### src/rtl/display_scan_ctrl_pkg.sv
// Shared definitions for the display scan controller: FSM state encoding,
// digit-enable level helper and a constant-function log2 used for counter sizing.
package display_scan_ctrl_pkg;

   typedef enum logic [1:0] {
      BLANK_T = 2'b00,
      SHOW_T  = 2'b01,
      BLANK_V = 2'b10,
      SHOW_V  = 2'b11
   } scanState_e;

   localparam logic [6:0] SEG_BLANK = 7'h00;

   // Minimum of one bit so a degenerate HALF of 1 still yields a legal counter.
   function automatic int ceilLog2(input int value);
      int width;
      width = 1;
      while ((1 << width) < value) width++;
      return width;
   endfunction

   function automatic logic digOnLevel(input bit actLow);
      return actLow ? 1'b0 : 1'b1;
   endfunction

endpackage

### src/rtl/display_scan_ctrl_if.sv
// Code-load and display-drive signals between a code producer and the scan controller.
interface display_scan_ctrl_if;

   logic [6:0] t_code;
   logic [6:0] v_code;
   logic       load;
   logic [6:0] Tseg_x;
   logic [6:0] Vseg_x;
   logic       clk_aux;
   logic [1:0] dig_en;
   logic       frame_tick;

   modport master (
      output t_code, v_code, load,
      input  Tseg_x, Vseg_x, clk_aux, dig_en, frame_tick
   );

   modport slave (
      input  t_code, v_code, load,
      output Tseg_x, Vseg_x, clk_aux, dig_en, frame_tick
   );

endinterface

### src/rtl/display_scan_ctrl_prescaler.sv
// Phase counter for the digit scan: counts 0..HALF-1 and flags the last blank
// cycle and the last cycle of each digit phase.
module scan_prescaler
   import display_scan_ctrl_pkg::*;
#(
   parameter int CLK_HZ    = 50_000_000,
   parameter int SCAN_HZ   = 64,
   parameter int BLANK_CYC = 1000
) (
   input  logic clk,
   input  logic rst_n,
   output logic end_blank_o,
   output logic end_phase_o
);

   localparam int HALF = CLK_HZ / (2 * SCAN_HZ);
   localparam int CW   = ceilLog2(HALF);

   localparam logic [CW-1:0] PHASE_LAST = CW'(HALF - 1);
   localparam logic [CW-1:0] BLANK_LAST = CW'(BLANK_CYC - 1);

   logic [CW-1:0] cnt_q;
   logic [CW-1:0] cnt_d;

   assign end_phase_o = (cnt_q == PHASE_LAST);
   assign end_blank_o = (cnt_q == BLANK_LAST);

   always_comb begin
      cnt_d = cnt_q + 1'b1;
      if (end_phase_o) cnt_d = '0;
   end

   always_ff @(posedge clk or negedge rst_n) begin
      if (!rst_n) cnt_q <= '0;
      else        cnt_q <= cnt_d;
   end

endmodule

### src/rtl/display_scan_ctrl.sv
// Two-digit scan controller: alternates T/V digits with a blanking gap at each
// switch and double-buffers the segment codes so they change only between frames.
module display_scan_ctrl
   import display_scan_ctrl_pkg::*;
#(
   parameter int CLK_HZ      = 50_000_000,
   parameter int SCAN_HZ     = 64,
   parameter int BLANK_CYC   = 1000,
   parameter int DIG_ACT_LOW = 1
) (
   input  logic                 clk,
   input  logic                 rst_n,
   display_scan_ctrl_if.slave   scan
);

   localparam logic       DIG_ON   = digOnLevel(DIG_ACT_LOW != 0);
   localparam logic       DIG_OFF  = ~DIG_ON;
   localparam logic [1:0] DIG_NONE = {DIG_OFF, DIG_OFF};
   localparam logic [1:0] DIG_T    = {DIG_ON,  DIG_OFF};
   localparam logic [1:0] DIG_V    = {DIG_OFF, DIG_ON};

   scanState_e state_q;
   logic       clkAux_q;
   logic [1:0] digEn_q;
   logic [6:0] tSeg_q;
   logic [6:0] vSeg_q;
   logic [6:0] tShadow_q;
   logic [6:0] vShadow_q;
   logic       pending_q;

   logic endBlank;
   logic endPhase;
   logic frameBoundary;

   scan_prescaler #(
      .CLK_HZ    (CLK_HZ),
      .SCAN_HZ   (SCAN_HZ),
      .BLANK_CYC (BLANK_CYC)
   ) u_prescaler (
      .clk         (clk),
      .rst_n       (rst_n),
      .end_blank_o (endBlank),
      .end_phase_o (endPhase)
   );

   assign frameBoundary = (state_q == SHOW_V) && endPhase;

   // Outputs are loaded with the value for the state being entered, so they
   // switch on the same edge as the state register. A load on the boundary
   // cycle refills the shadows while the previous shadows are applied.
   always_ff @(posedge clk or negedge rst_n) begin
      if (!rst_n) begin
         state_q   <= BLANK_T;
         clkAux_q  <= 1'b1;
         digEn_q   <= DIG_NONE;
         tSeg_q    <= SEG_BLANK;
         vSeg_q    <= SEG_BLANK;
         tShadow_q <= SEG_BLANK;
         vShadow_q <= SEG_BLANK;
         pending_q <= 1'b0;
      end else begin
         case (state_q)
            BLANK_T: if (endBlank) begin
               state_q <= SHOW_T;
               digEn_q <= DIG_T;
            end
            SHOW_T: if (endPhase) begin
               state_q  <= BLANK_V;
               clkAux_q <= 1'b0;
               digEn_q  <= DIG_NONE;
            end
            BLANK_V: if (endBlank) begin
               state_q <= SHOW_V;
               digEn_q <= DIG_V;
            end
            SHOW_V: if (endPhase) begin
               state_q  <= BLANK_T;
               clkAux_q <= 1'b1;
               digEn_q  <= DIG_NONE;
               if (pending_q) begin
                  tSeg_q <= tShadow_q;
                  vSeg_q <= vShadow_q;
               end
            end
         endcase
         if (scan.load) begin
            tShadow_q <= scan.t_code;
            vShadow_q <= scan.v_code;
         end
         pending_q <= scan.load | (pending_q & ~frameBoundary);
      end
   end

   assign scan.Tseg_x     = tSeg_q;
   assign scan.Vseg_x     = vSeg_q;
   assign scan.clk_aux    = clkAux_q;
   assign scan.dig_en     = digEn_q;
   assign scan.frame_tick = frameBoundary;

endmodule

### src/flat_wrapper.sv
// flat-port wrapper written by rule: the top's interface ports become plain ports
module display_scan_ctrl_flat import display_scan_ctrl_pkg::*;
#(
   parameter int CLK_HZ      = 50_000_000,
   parameter int SCAN_HZ     = 64,
   parameter int BLANK_CYC   = 1000,
   parameter int DIG_ACT_LOW = 1
)
  (clk, rst_n, scan_t_code, scan_v_code, scan_load, scan_Tseg_x, scan_Vseg_x, scan_clk_aux, scan_dig_en, scan_frame_tick);
  display_scan_ctrl_if scan_i ();
  input  logic clk;
  input  logic rst_n;
  input wire logic [$bits(scan_i.t_code)-1:0] scan_t_code;
  input wire logic [$bits(scan_i.v_code)-1:0] scan_v_code;
  input wire logic [$bits(scan_i.load)-1:0] scan_load;
  output wire logic [$bits(scan_i.Tseg_x)-1:0] scan_Tseg_x;
  output wire logic [$bits(scan_i.Vseg_x)-1:0] scan_Vseg_x;
  output wire logic [$bits(scan_i.clk_aux)-1:0] scan_clk_aux;
  output wire logic [$bits(scan_i.dig_en)-1:0] scan_dig_en;
  output wire logic [$bits(scan_i.frame_tick)-1:0] scan_frame_tick;
  assign scan_i.t_code = scan_t_code;
  assign scan_i.v_code = scan_v_code;
  assign scan_i.load = scan_load;
  assign scan_Tseg_x = scan_i.Tseg_x;
  assign scan_Vseg_x = scan_i.Vseg_x;
  assign scan_clk_aux = scan_i.clk_aux;
  assign scan_dig_en = scan_i.dig_en;
  assign scan_frame_tick = scan_i.frame_tick;
  display_scan_ctrl #(.CLK_HZ(CLK_HZ), .SCAN_HZ(SCAN_HZ), .BLANK_CYC(BLANK_CYC), .DIG_ACT_LOW(DIG_ACT_LOW)) u_core (.clk(clk), .rst_n(rst_n), .scan(scan_i));
endmodule
### config.mk
export PLATFORM = ihp-sg13g2
export DESIGN_NAME = display_scan_ctrl_flat
export DESIGN_NICKNAME = d
export VERILOG_FILES = /design/src/rtl/display_scan_ctrl_pkg.sv /design/src/rtl/display_scan_ctrl_if.sv /design/src/rtl/display_scan_ctrl_prescaler.sv /design/src/rtl/display_scan_ctrl.sv /design/src/flat_wrapper.sv
export SDC_FILE = /design/constraint.sdc
export NUM_CORES = 1
export LEC_CHECK = 0
export CORE_MARGIN = 24
export CORE_UTILIZATION = 45
export CTS_CLUSTER_SIZE = 7
export DETAILED_ROUTE_END_ITERATION = 10
export DONT_BUFFER_PORTS = 1
export PLACE_DENSITY = 0.64
export SETUP_SLACK_MARGIN = 0.3
export SYNTH_ARGS = -nofsm -noshare
export SYNTH_HDL_FRONTEND = slang
export SYNTH_SLANG_ARGS = --single-unit
### constraint.sdc
create_clock -name clk -period 2 [get_ports clk]
set_input_delay 0 -clock clk [delete_from_list [all_inputs] [get_ports clk]]
set_output_delay 0 -clock clk [all_outputs]
set_load 0.05 [all_outputs]
# Yosys cells after proc, flatten, opt, wreduce, memory -nomap -nowiden
# Index checks and enable logic that the tools add are counted.
# W data, S select, Z words.
[classes]
div_mod_pow = 0
eq_ne = 10
mul = 0
n_lt_le_gt_ge = 0
n_addsub = 1
bitwise = 3
n_reduce_logical = 8
mux = 12
n_shift = 0
[op_table]
columns = ["op", "count"]
rows = [
  ["$add A19 B1 Y19 const B", 1],
  ["$eq A19 B10 Y1 const B", 1],
  ["$eq A19 B19 Y1 const B", 1],
  ["$mux W19", 1],
  ["$mux W2", 6],
  ["$ne A2 B1 Y1 const B", 5],
  ["$reduce_and A3 Y1", 3],
  ["$pmux W2 S4", 1],
  ["$pmux W2 S3", 1],
  ["$eq A2 B2 Y1 const B", 2],
  ["$reduce_and A4 Y1", 1],
  ["$eq A2 B1 Y1 const B", 1],
  ["$logic_not A2 Y1", 1],
  ["$mux W1", 2],
  ["$pmux W1 S2", 1],
  ["$reduce_bool A2 Y1", 1],
  ["$reduce_or A2 Y1", 1],
  ["$and A1 B1 Y1", 1],
  ["$logic_and A1 B1 Y1", 1],
  ["$not A1 Y1", 1],
  ["$or A1 B1 Y1", 1],
]
[totals]
latch_bits = 0
output_inout_bits = 18
romBits = 0
inputBits = 17
elab_cells = 43
reg_bits = 53
n_memories = 0
ramBits = 0

# Logic depth before layout (Yosys ltp)
# Gate-level depths: netlist of the first run.
[logic_depth]
word_depth = 5
mapped_depth = 8
mapped_depth_nobuf = 5

# Cells and area by module
# Synthesis of the first run repeated with hierarchy kept, for this count alone.
[unflattened]
cells_unflattened = 182
hier_area_um2 = 4165.9
[modules_own_cells]
columns = ["mod", "cells_per_inst", "area_each_um2", "n_inst", "seq_area_each_um2"]
rows = [
  ["display_scan_ctrl", 83, 2387.8, 1, 1665.6],
  ["scan_prescaler", 99, 1778.1, 1, 930.8],
]

# Worst setup path after synthesis of the first run
# Ideal clock, no wire load.
[synth_path]
path_type = "register to register"
start = "register u_core.u_prescaler.cnt_q[12]"
end = "register u_core.tSeg_q[4], in the netlist u_core.scan.Tseg_x[4]"
path_buffers = 3
arrival_ns = 1.188
setup_ns = 0.123
synth_period_minus_slack_ns = 1.311
slack_ns = 0.689
required_ns = 1.877
stages_incl_launch_ff = 9
cell_sequence = "dfrbpq_1 > and4_1 > and2_2 > and4_1 > buf_8 > and4_1 > buf_8 > buf_16 > mux2_1"
[synth_via]
elab_chain_cells = 2
[synth_lines]
columns = ["item", "line_no", "rtl"]
rows = [
  ["start: declaration", "display_scan_ctrl_prescaler.sv:22", "logic [CW-1:0] cnt_q;"],
  ["start signal: assignment", "display_scan_ctrl_prescaler.sv:35", "else cnt_q <= cnt_d;"],
  ["$eq A19 B19 Y1", "display_scan_ctrl_prescaler.sv:25", "assign end_phase_o = (cnt_q == PHASE_LAST);"],
  ["$reduce_and A3 Y1 (no source line)", "--", ""],
  ["end signal: assignment", "display_scan_ctrl.sv:81", "tSeg_q <= tShadow_q;"],
  ["end: declaration", "display_scan_ctrl.sv:25", "logic [6:0] tSeg_q;"],
]
# No other way between the ends.
# A chain may end at the register's enable or synchronous reset.

# Final worst setup path of the first run
# Ends and elaborated chain as after synthesis.

==> results of run 1 <==
[worst register-to-register path, stage by stage, from the launching register on]
cell and delay, ns:
dfrbpq_1 0.23, and4_1 0.18, and2_2 0.12, and4_1 0.21, and4_1 0.32, buf_2 0.21
mux2_1 0.19
[power breakdown]
| part | internal [uW] | total, uW | switching, uW |
|---|---|---|---|
| registers | 1440 | 1450 | 8.47 |
| clock network | 170 | 386 | 215 |
| logic | 36.5 | 61.6 | 25.0 |
[timing repair]
item,CTS,global route
hold buffers,16,0
hold endpoints to repair,68,0
endpoints found under the setup margin,0,0
[sequential cells by signal, summed over array words and instances, names as in the netlist]
signal                    flops
u_core.scan.clk_aux           1
u_core.u_prescaler.cnt_q     19
u_core.scan.Tseg_x            7
u_core.pending_q              1
u_core.tShadow_q              7
u_core.vShadow_q              7
u_core.state_q                2
u_core.scan.Vseg_x            7
u_core.scan.dig_en            2
[stage by stage]
step | setup WS [ns] | power [uW]
after floorplan | 0.689 | 1490
after global placement | 0.477 | 1490
final | 0.415 | 1900
after global routing | 0.311 | 1950
after detailed placement | 0.416 | 1490
after CTS | 0.405 | 1910
[how the worst max path moves through the flow]
stage,start,to,slack [ns],cells past startpoint
2_1_floorplan,u_core.u_prescaler.cnt_q[12],u_core.scan.Tseg_x[4],0.69,8
3_3_place_gp,u_core.u_prescaler.cnt_q[12],u_core.scan.Vseg_x[4],0.48,6
3_5_place_dp,u_core.u_prescaler.cnt_q[12],u_core.scan.Vseg_x[0],0.42,6
4_1_cts,u_core.u_prescaler.cnt_q[12],u_core.scan.Vseg_x[0],0.40,6
5_1_grt,u_core.u_prescaler.cnt_q[12],u_core.scan.Vseg_x[0],0.31,6
6_report,u_core.u_prescaler.cnt_q[12],u_core.scan.Tseg_x[4],0.41,6
[cell usage after synthesis]
cell / n
dfrbpq_1: 53
mux2_1: 31
nor2_1: 12
xnor2_1: 11
inv_1: 9
xor2_1: 8
nand2_1: 6
nand3_1: 5
nand4_1: 5
buf_1: 4
and3_1: 3
and4_1: 3
nand2b_1: 3
nor4_1: 3
a21oi_1: 2
and2_1: 2
buf_8: 2
nor2b_1: 2
nor4_2: 2
o21ai_1: 2
and2_2: 1
buf_16: 1
nor3_1: 1
or2_1: 1
[per-layer routing]
layer,routed length [um],global-route usage
Metal2,3620,0.108
Metal3,2750,0.0645
Metal4,37,0
Metal5,0,0
[cell type report]
class / count / share of cell area
Sequential cell: 53 / 0.575
Clock buffer: 9 / 0.0290
Clock inverter: 3 / 0.00362
Inverter: 9 / 0.0109
Multi-Input combinational cell: 103 / 0.300
Timing Repair Buffer: 30 / 0.0808
[logic make-up after synthesis]
| logic type | Yosys count | share of synthesized area |
|---|---|---|
| flops | 53 | 0.630 |
| simple gates | 49 | 0.117 |
| mux | 31 | 0.136 |
| xor+xnor | 19 | 0.0669 |
| buf+inv | 16 | 0.0414 |
| compound gates | 4 | 0.00880 |
==> impl_metrics.tcl, run 1 <==
set metrics [dict create \
    worstSetupPathType "reg2reg" \
    cts_tree "done" \
    power_leakage_uw 0.285 \
    cts_made_buffers 9 \
    maxSlewHeadroom 0.842 \
    rsz0062_at_grt "false" \
    arrival_ns 1.69 \
    powerDensity_nw_per_um2 420 \
    cts_sinks 53 \
    final-seq-area_um2 2600 \
    fmax_ghz 0.631 \
    portBuffers 0 \
    final_area_um2 4510 \
    timing.hold.ws_ns 0.265 \
    grt_usage 0.0420 \
    antenna_cells 0 \
    nets 223 \
    drv_cap 0 \
    cts_setup_buffers 0 \
    yosys-top-cells-area "dfrbpq_1, mux2_1, xnor2_1" \
    cpLargestDelayFamily "simple AND/OR/NAND/NOR gates" \
    routed_wl_um 6400 \
    skew_ns 0.00581 \
    n_tap_cell 0 \
    via_per_inst 6.34 \
    grt_max_degree 54 \
    r2r-end "u_core.scan.Tseg_x[4]" \
    layout_common_cells "dfrbpq_1, mux2_1, dlygate4sd3_1" \
    grt_pass1_wl_um 9450 \
    cts_buffer_depth 2 \
    die_w_um 144 \
    die_height_um 144 \
    stdcell_count 207 \
    synth.distinct_cells 24 \
    clk-insertion-delay-late_ns 0.23 \
    cpMostUsedCell "and4_1" \
    hold_path_depth 2 \
    gr-total-overflow 0 \
    r2r_slack_ns 0.41 \
    vdd_drop_max_v 0.00472 \
    placed_area_um2 4020 \
    drv_fanout 0 \
    hold_path.class "in2reg" \
    critPathMaxFanout 8 \
    status "finished clean" \
    syn_area_per_cell_um2 24.0 \
    post-route-drc-count 0 \
    multi_input_area_um2 1360 \
    first_global_vias 1400 \
    cp-end-kind "flip-flop" \
    maxSlewViolCount 0 \
    tightest_slew_ns 0.395 \
    holdPathEnd "u_core.vShadow_q[1]" \
    start_util 0.476 \
    reg2reg_depth 6 \
    min_period_ns 1.59 \
    num_rows 24 \
    path_clk_slew_ns 0.05 \
    antenna_found_initial 0 \
    layout-drive-gt1-share 0.0628 \
    yosys_warnings 1 \
    cts_max_level 3 \
    first_pass_iters 4 \
    crit_required_ns 2.11 \
    yosysTopAreaCellShare 0.630 \
    hold_start "scan_v_code[1]" \
    cts-root-buf "buf_4" \
    vias 1313 \
    layout_commonest_cell "dfrbpq_1" \
    synth_fp_nets 189 \
    dp.final_hpwl_um 4190 \
    gp_congestion 0.501 \
    dieArea_um2 20700 \
    finalSetupTns_ns 0 \
    syn_area_um2 4120 \
    synthToLayoutAreaGrowth_pct 9.46 \
    synth.largest_area_cell "dfrbpq_1" \
    period_share 0.793 \
    routedWlPerCell_um 30.9 \
    slowest_delay_ns 0.32 \
    cp_cell_sequence "and4_1 > and2_2 > and4_1 > and4_1 > buf_2 > mux2_1" \
    num_io_pins 35 \
    netlist_instances 172 \
    cts_resized 0 \
    nFillCells 458 \
    cpMaxStageDelayCell "and4_1" \
    placed_cells 168 \
    ant_nets 0 \
    startpoint_type "flip-flop" \
    seq_area_frac_synth 0.630 \
    r2r_start "u_core.u_prescaler.cnt_q[12]" \
    initialDrtViolationCount 96 \
    fp.coreArea_um2 8670 \
    utilization 0.521 \
    synth.ff_latch_count 53 \
    critPathBufInv 1 \
    finalHoldViolCount 0 \
    setup_violations 0 \
]
No activity file was read; power rests on OpenSTA's default activity.
==> inputs of run 2 (changes only) <==
--- a/config.mk
+++ b/config.mk
@@ -5,6 +5,7 @@
 export SDC_FILE = /design/constraint.sdc
 export NUM_CORES = 1
 export LEC_CHECK = 0
+export ABC_AREA = 1
 export CORE_MARGIN = 24
 export CORE_UTILIZATION = 45
 export CTS_CLUSTER_SIZE = 7
==> constraint.sdc (replaced) <==
create_clock -name clk -period 1.5 [get_ports clk]
set_input_delay 0 -clock clk [delete_from_list [all_inputs] [get_ports clk]]
set_output_delay 0 -clock clk [all_outputs]
set_load 0.05 [all_outputs]
==> impl_metrics.tcl, run 2 <==
set metrics [dict create \
    cts-root-buf "buf_4" \
    rsz0062_at_grt "true" \
    gp_congestion 0.472 \
    synth_common_cells "dfrbpq_1, nand2_1, inv_1" \
    yosysTopAreaCellShare 0.629 \
    num_io_pins 35 \
    layout_commonest_cell "dfrbpq_1" \
    hold_path.class "in2reg" \
    synth_ff_type "dfrbpq_1" \
    critPathBufInv 3 \
    dr_wl_metal4_um 31 \
    dr_wl_metal3_um 2980 \
    synth.distinct_cells 25 \
    crit_required_ns 1.61 \
    slowest_delay_ns 0.19 \
    tightest_slew_ns 0.263 \
    syn_area_um2 4130 \
    layout-drive-gt1-share 0.195 \
    yosysMostFrequentCell "dfrbpq_1" \
    yosys_warnings 1 \
    antenna_found_initial 0 \
    powerDensity_nw_per_um2 507 \
    stdcell_count 308 \
    fmax_ghz 0.746 \
    nets 321 \
    synth_fp_nets 251 \
    start_util 0.476 \
    first_pass_iters 4 \
    synth.ff_latch_count 53 \
    grt_max_degree 54 \
    status "finished, violations left" \
    post-route-drc-count 0 \
    cp_cell_sequence "buf_1 > nor2_1 > nand2_1 > nor4_2 > nand2_2 > nor2_2 > nand2_2 > buf_1 > buf_2 > o21ai_1" \
    cts_made_buffers 9 \
    arrival_ns 1.45 \
    violations "fanout limit" \
    cts_buffer_depth 2 \
    num_rows 24 \
    min_period_ns 1.34 \
    dieArea_um2 20700 \
    drv_fanout 1 \
    clk-insertion-delay-late_ns 0.23 \
    dpl_worst_slack_ns 0.0968 \
    routed_wl_um 7240 \
    seq_area_frac_synth 0.629 \
    path_clk_slew_ns 0.05 \
    first_global_vias 1744 \
    gr-total-overflow 0 \
    grt_usage 0.0485 \
    layout_common_cells "dfrbpq_1, nand2_1, buf_1" \
    die_height_um 144 \
    initialDrtViolationCount 126 \
    top_layer "Metal4" \
    die_w_um 144 \
    cts_sinks 53 \
    fp.coreArea_um2 8670 \
    setup_violations 0 \
    largest_reg_flops 19 \
    vias 1693 \
    portBuffers 0 \
    critical_path_depth 10 \
    antenna_cells 0 \
    metal2Wirelength_um 4230 \
    vdd_drop_max_v 0.00381 \
    worst_slack_ns 0.159 \
    dp.final_hpwl_um 4560 \
    largest_register "u_core.u_prescaler.cnt_q" \
    maxSlewViolCount 0 \
    yosys-top-cells-area "dfrbpq_1, nand2_1, o21ai_1" \
    power_leakage_uw 0.256 \
    cpLargestDelayFamily "simple AND/OR/NAND/NOR gates" \
    placed_cells 238 \
    cp-end-kind "flip-flop" \
    reg2reg_depth 10 \
    finalHoldViolCount 0 \
    netlist_instances 234 \
    ant_nets 0 \
    skew_ns 0.00245 \
    n_tap_cell 0 \
    syn_area_per_cell_um2 17.6 \
    synthToLayoutAreaGrowth_pct 22.9 \
    via_per_inst 5.50 \
    period_share 0.894 \
    cts_tree "done" \
    grt_pass1_wl_um 10900 \
    critPathMaxFanout 4 \
    worstSetupPathType "reg2reg" \
    startpoint_type "flip-flop" \
    r2r_slack_ns 0.16 \
    cpMaxStageDelayCell "dfrbpq_2" \
    maxSlewHeadroom 0.895 \
    cts_max_level 3 \
    drv_cap 0 \
    synth.largest_area_cell "dfrbpq_1" \
    routedWlPerCell_um 23.5 \
    hold_path_depth 3 \
]
[run 2: cell types whose count changed after synthesis, moves of 4 or more]
cell     previous run  this run
nand2_1             6        42
nor3_1              1         9
mux2_1             31         0
xnor2_1            11         3
nor2_1             12        18
o21ai_1             2        30
nand2_2             0         4
nor3_2              0         4
inv_1               9        31
xor2_1              8         3
[run 2: power breakdown]
part           internal [uW]  switching [uW]
Clock                    250             308
Sequential              1920            4.75
Combinational           40.6            47.7
Total                   2210             361
[run 2: area by class of cell]
cell class	instances	area (um2)
inverters	34	207
repair buffers	64	751
flip-flops and latches	53	2610
clock inverters	3	16.3
multi-input cells	142	1340
fillers	456	3590
clock buffers	12	152
[run 2: stage by stage]
step	util	power [uW]	setup TNS, ns	area (um2)	hold slack, ns
after floorplan	-	1980	-0.422	4130	0.0970
after global placement	0.480	1980	0	4160	0.0924
after detailed placement	0.480	1980	0	4160	0.0949
after CTS	0.550	2560	0	4770	-0.107
after global routing	0.585	2650	0	5070	0.222
final	0.585	2570	0	5070	0.231
[run 2: kinds of logic after synthesis]
family | synth area share
xor gates and xnor gates | 0.0211
buffers and inverters | 0.0593
AOI/OAI and AO/OA | 0.0800
DFF | 0.629
and+or+nand+nor | 0.211
[run 2: worst reg2reg max path: cells and delay by family (launching register included)]
family,cells,stage delay [ns]
AO/OA/AOI/OAI,1,0.09
AND/OR/NAND/NOR,6,0.67
flip-flops,1,0.19
buffers and inverters,3,0.26
[run 2: per-layer routing]
layer | vias to the layer above | GRT usage
Metal3 | 13 | 0.0734
Metal2 | 742 | 0.127
Metal4 | 0 | 0
Metal5 | - | 0
Metal1 | 938 | -
[run 2: final timing paths]
path                                                  start                           end
worst max-delay path            u_core.u_prescaler.cnt_q[1]         u_core.scan.Tseg_x[1]
worst min-delay path                         scan_v_code[5]           u_core.vShadow_q[5]
worst max register to register  u_core.u_prescaler.cnt_q[1]         u_core.scan.Tseg_x[1]
worst min register to register  u_core.u_prescaler.cnt_q[0]   u_core.u_prescaler.cnt_q[0]
max in group asynchronous                             rst_n           u_core.tShadow_q[5]
min in group asynchronous                             rst_n  u_core.u_prescaler.cnt_q[10]
[run 2: timing repair]
| action | 4_1_cts | 5_1_grt |
|---|---|---|
| pin swaps | 12 | 12 |
| hold endpoints to repair | 68 | 53 |
| resized for setup | 10 | 23 |
| setup buffers | 21 | 12 |
| hold buffers | 15 | 2 |
| setup endpoints to repair | 22 | 34 |
==> inputs of run 3 (changes only) <==
--- a/config.mk
+++ b/config.mk
@@ -6,12 +6,13 @@
 export NUM_CORES = 1
 export LEC_CHECK = 0
 export ABC_AREA = 1
+export CORE_ASPECT_RATIO = 1.75
 export CORE_MARGIN = 24
 export CORE_UTILIZATION = 45
 export CTS_CLUSTER_SIZE = 7
 export DETAILED_ROUTE_END_ITERATION = 10
 export DONT_BUFFER_PORTS = 1
-export PLACE_DENSITY = 0.64
+export PLACE_DENSITY = 0.66
 export SETUP_SLACK_MARGIN = 0.3
 export SYNTH_ARGS = -nofsm -noshare
 export SYNTH_HDL_FRONTEND = slang
==> constraint.sdc (replaced) <==
create_clock -name clk -period 1.1 [get_ports clk]
set_input_delay 0 -clock clk [delete_from_list [all_inputs] [get_ports clk]]
set_output_delay 0 -clock clk [all_outputs]
set_load 0.05 [all_outputs]
==> impl_metrics.tcl, run 3 (synthesis gave the netlist of run 2 again) <==
set metrics [dict create \
    period_share 1.24 \
    fp.coreArea_um2 8710 \
    hold_path.class "in2async" \
    grt_max_degree 54 \
    skew_ns 0.00684 \
    path_clk_slew_ns 0.05 \
    antenna_cells 0 \
    layout-drive-gt1-share 0.245 \
    placed_cells 276 \
    dpl_worst_slack_ns -0.198 \
    first_global_vias 1871 \
    cts_buffer_depth 2 \
    dp.final_hpwl_um 5280 \
    layout_commonest_cell "buf_1" \
    vdd_drop_max_v 0.00675 \
    drv_fanout 0 \
    largest_register "u_core.u_prescaler.cnt_q" \
    crit_required_ns 1.22 \
    vias 1908 \
    portBuffers 0 \
    timing.hold.ws_ns -0.136 \
    tightest_slew_ns 0.258 \
    routedWlPerCell_um 24.4 \
    antenna_found_initial 0 \
    cts_tree "done" \
    grt_usage 0.0552 \
    stdcell_count 339 \
    via_per_inst 5.63 \
    gp_congestion 0.491 \
    worstSetupPathType "reg2reg" \
    min_period_ns 1.36 \
    finalHoldViolCount 53 \
    n_tap_cell 0 \
    start_util 0.474 \
    critPathMaxFanout 3 \
    startpoint_type "flip-flop" \
    rsz0062_at_grt "true" \
    violations "hold timing, setup timing" \
    status "finished, violations left" \
    die_height_um 175 \
    cts-root-buf "buf_4" \
    reg2reg_depth 11 \
    layout_common_cells "buf_1, dfrbpq_1, nand2_1" \
    arrival_ns 1.48 \
    cp-end-kind "flip-flop" \
    nFillCells 419 \
    die_w_um 120 \
    grt_pass1_wl_um 12500 \
    post-route-drc-count 0 \
    setup_violations 34 \
    first_pass_iters 4 \
    num_rows 32 \
    cts_max_level 3 \
    metal2Wirelength_um 4980 \
    powerDensity_nw_per_um2 631 \
    power_leakage_uw 0.241 \
    clk-insertion-delay-late_ns 0.24 \
    drv_cap 0 \
    power_uw 3450 \
    dr_wl_metal4_um 315 \
    worst_slack_ns -0.265 \
    dieArea_um2 21000 \
    fmax_ghz 0.733 \
    routed_wl_um 8270 \
    gr-total-overflow 0 \
    initialDrtViolationCount 79 \
    ant_nets 0 \
    dr_wl_metal3_um 2980 \
    holdBufCountCts 24 \
    cts_sinks 53 \
    maxSlewViolCount 0 \
    utilization 0.628 \
    largest_reg_flops 19 \
    num_io_pins 35 \
    cts_made_buffers 9 \
    synthToLayoutAreaGrowth_pct 32.4 \
    maxSlewHeadroom 0.897 \
    nets 355 \
]
## run 3: cell types whose count changed in the layout (fill, tap and decap cells not counted), moves of 7 or more
| cell | change |
|---|---|
| dlygate4sd3_1 | +8 |
| nor3_2 | +7 |
| nor3_1 | -7 |
| buf_1 | +14 |
| buf_2 | +9 |
## run 3: area by class of cell
cell class	instances	area, um2	area share
Sequential cell	53	2600	0.476
Multi-Input combinational cell	142	1430	0.262
Timing Repair Buffer	98	1070	0.196
Inverter	34	212	0.0388
Clock buffer	9	131	0.0239
Clock inverter	3	16.3	0.00299
## run 3: per-layer routing
| metal | global-route usage | vias to the layer above | part of all wire |
|---|---|---|---|
| Metal1 | - | 1008 | - |
| Metal2 | 0.154 | 846 | 0.60 |
| Metal3 | 0.0729 | 54 | 0.36 |
| Metal4 | 0.00220 | 0 | 0.038 |
| Metal5 | 0 | - | 0 |
## run 3: path summary, 6_finish.rpt
| kind | from | to | slack [ns] |
|---|---|---|---|
| min in group clk | scan_load | u_core.vShadow_q[6] | 0.22 |
| worst min register to register | u_core.vShadow_q[0] | u_core.vShadow_q[0] | 0.30 |
| max in group asynchronous | rst_n | u_core.tShadow_q[1] | 1.20 |
| worst min-delay path | rst_n | u_core.vShadow_q[1] | -0.14 |
| worst max register to register | u_core.u_prescaler.cnt_q[3] | u_core.u_prescaler.cnt_q[15] | -0.26 |
| worst max-delay path | u_core.u_prescaler.cnt_q[3] | u_core.u_prescaler.cnt_q[15] | -0.26 |
## run 3: through the flow
stage / hold WS (ns) / TNS [ns] / cell area [um2]
global route: -0.156 / -8.68 / 5470
CTS: -0.126 / -4.47 / 5190
finish: -0.136 / -5.62 / 5470
floorplan: 0.0970 / -7.21 / 4140
detailed placement: 0.104 / -3.74 / 4450
global placement: 0.100 / -2.66 / 4450
## run 3: repair_timing
item,4_1_cts,5_1_grt
hold endpoints to repair,68,53
pin swaps,10,10
resized for setup,26,34
setup endpoints to repair,36,38
setup buffers,14,10
## run 3: where the power goes
group          internal (uW)  total, uW  switching [uW]
Combinational           61.8        101            39.2
Clock                    310        722             412
Sequential              2620       2630            6.45
## run 3: critical path, cell delays in order (launching register included)
cell	delay, ns
dfrbpq_2	0.21
inv_2	0.04
nor3_2	0.12
nand4_1	0.18
nor3_2	0.11
nand3_1	0.17
buf_1	0.11
nor2_2	0.08
nand2_2	0.06
inv_2	0.04
buf_1	0.08
nor3_2	0.03
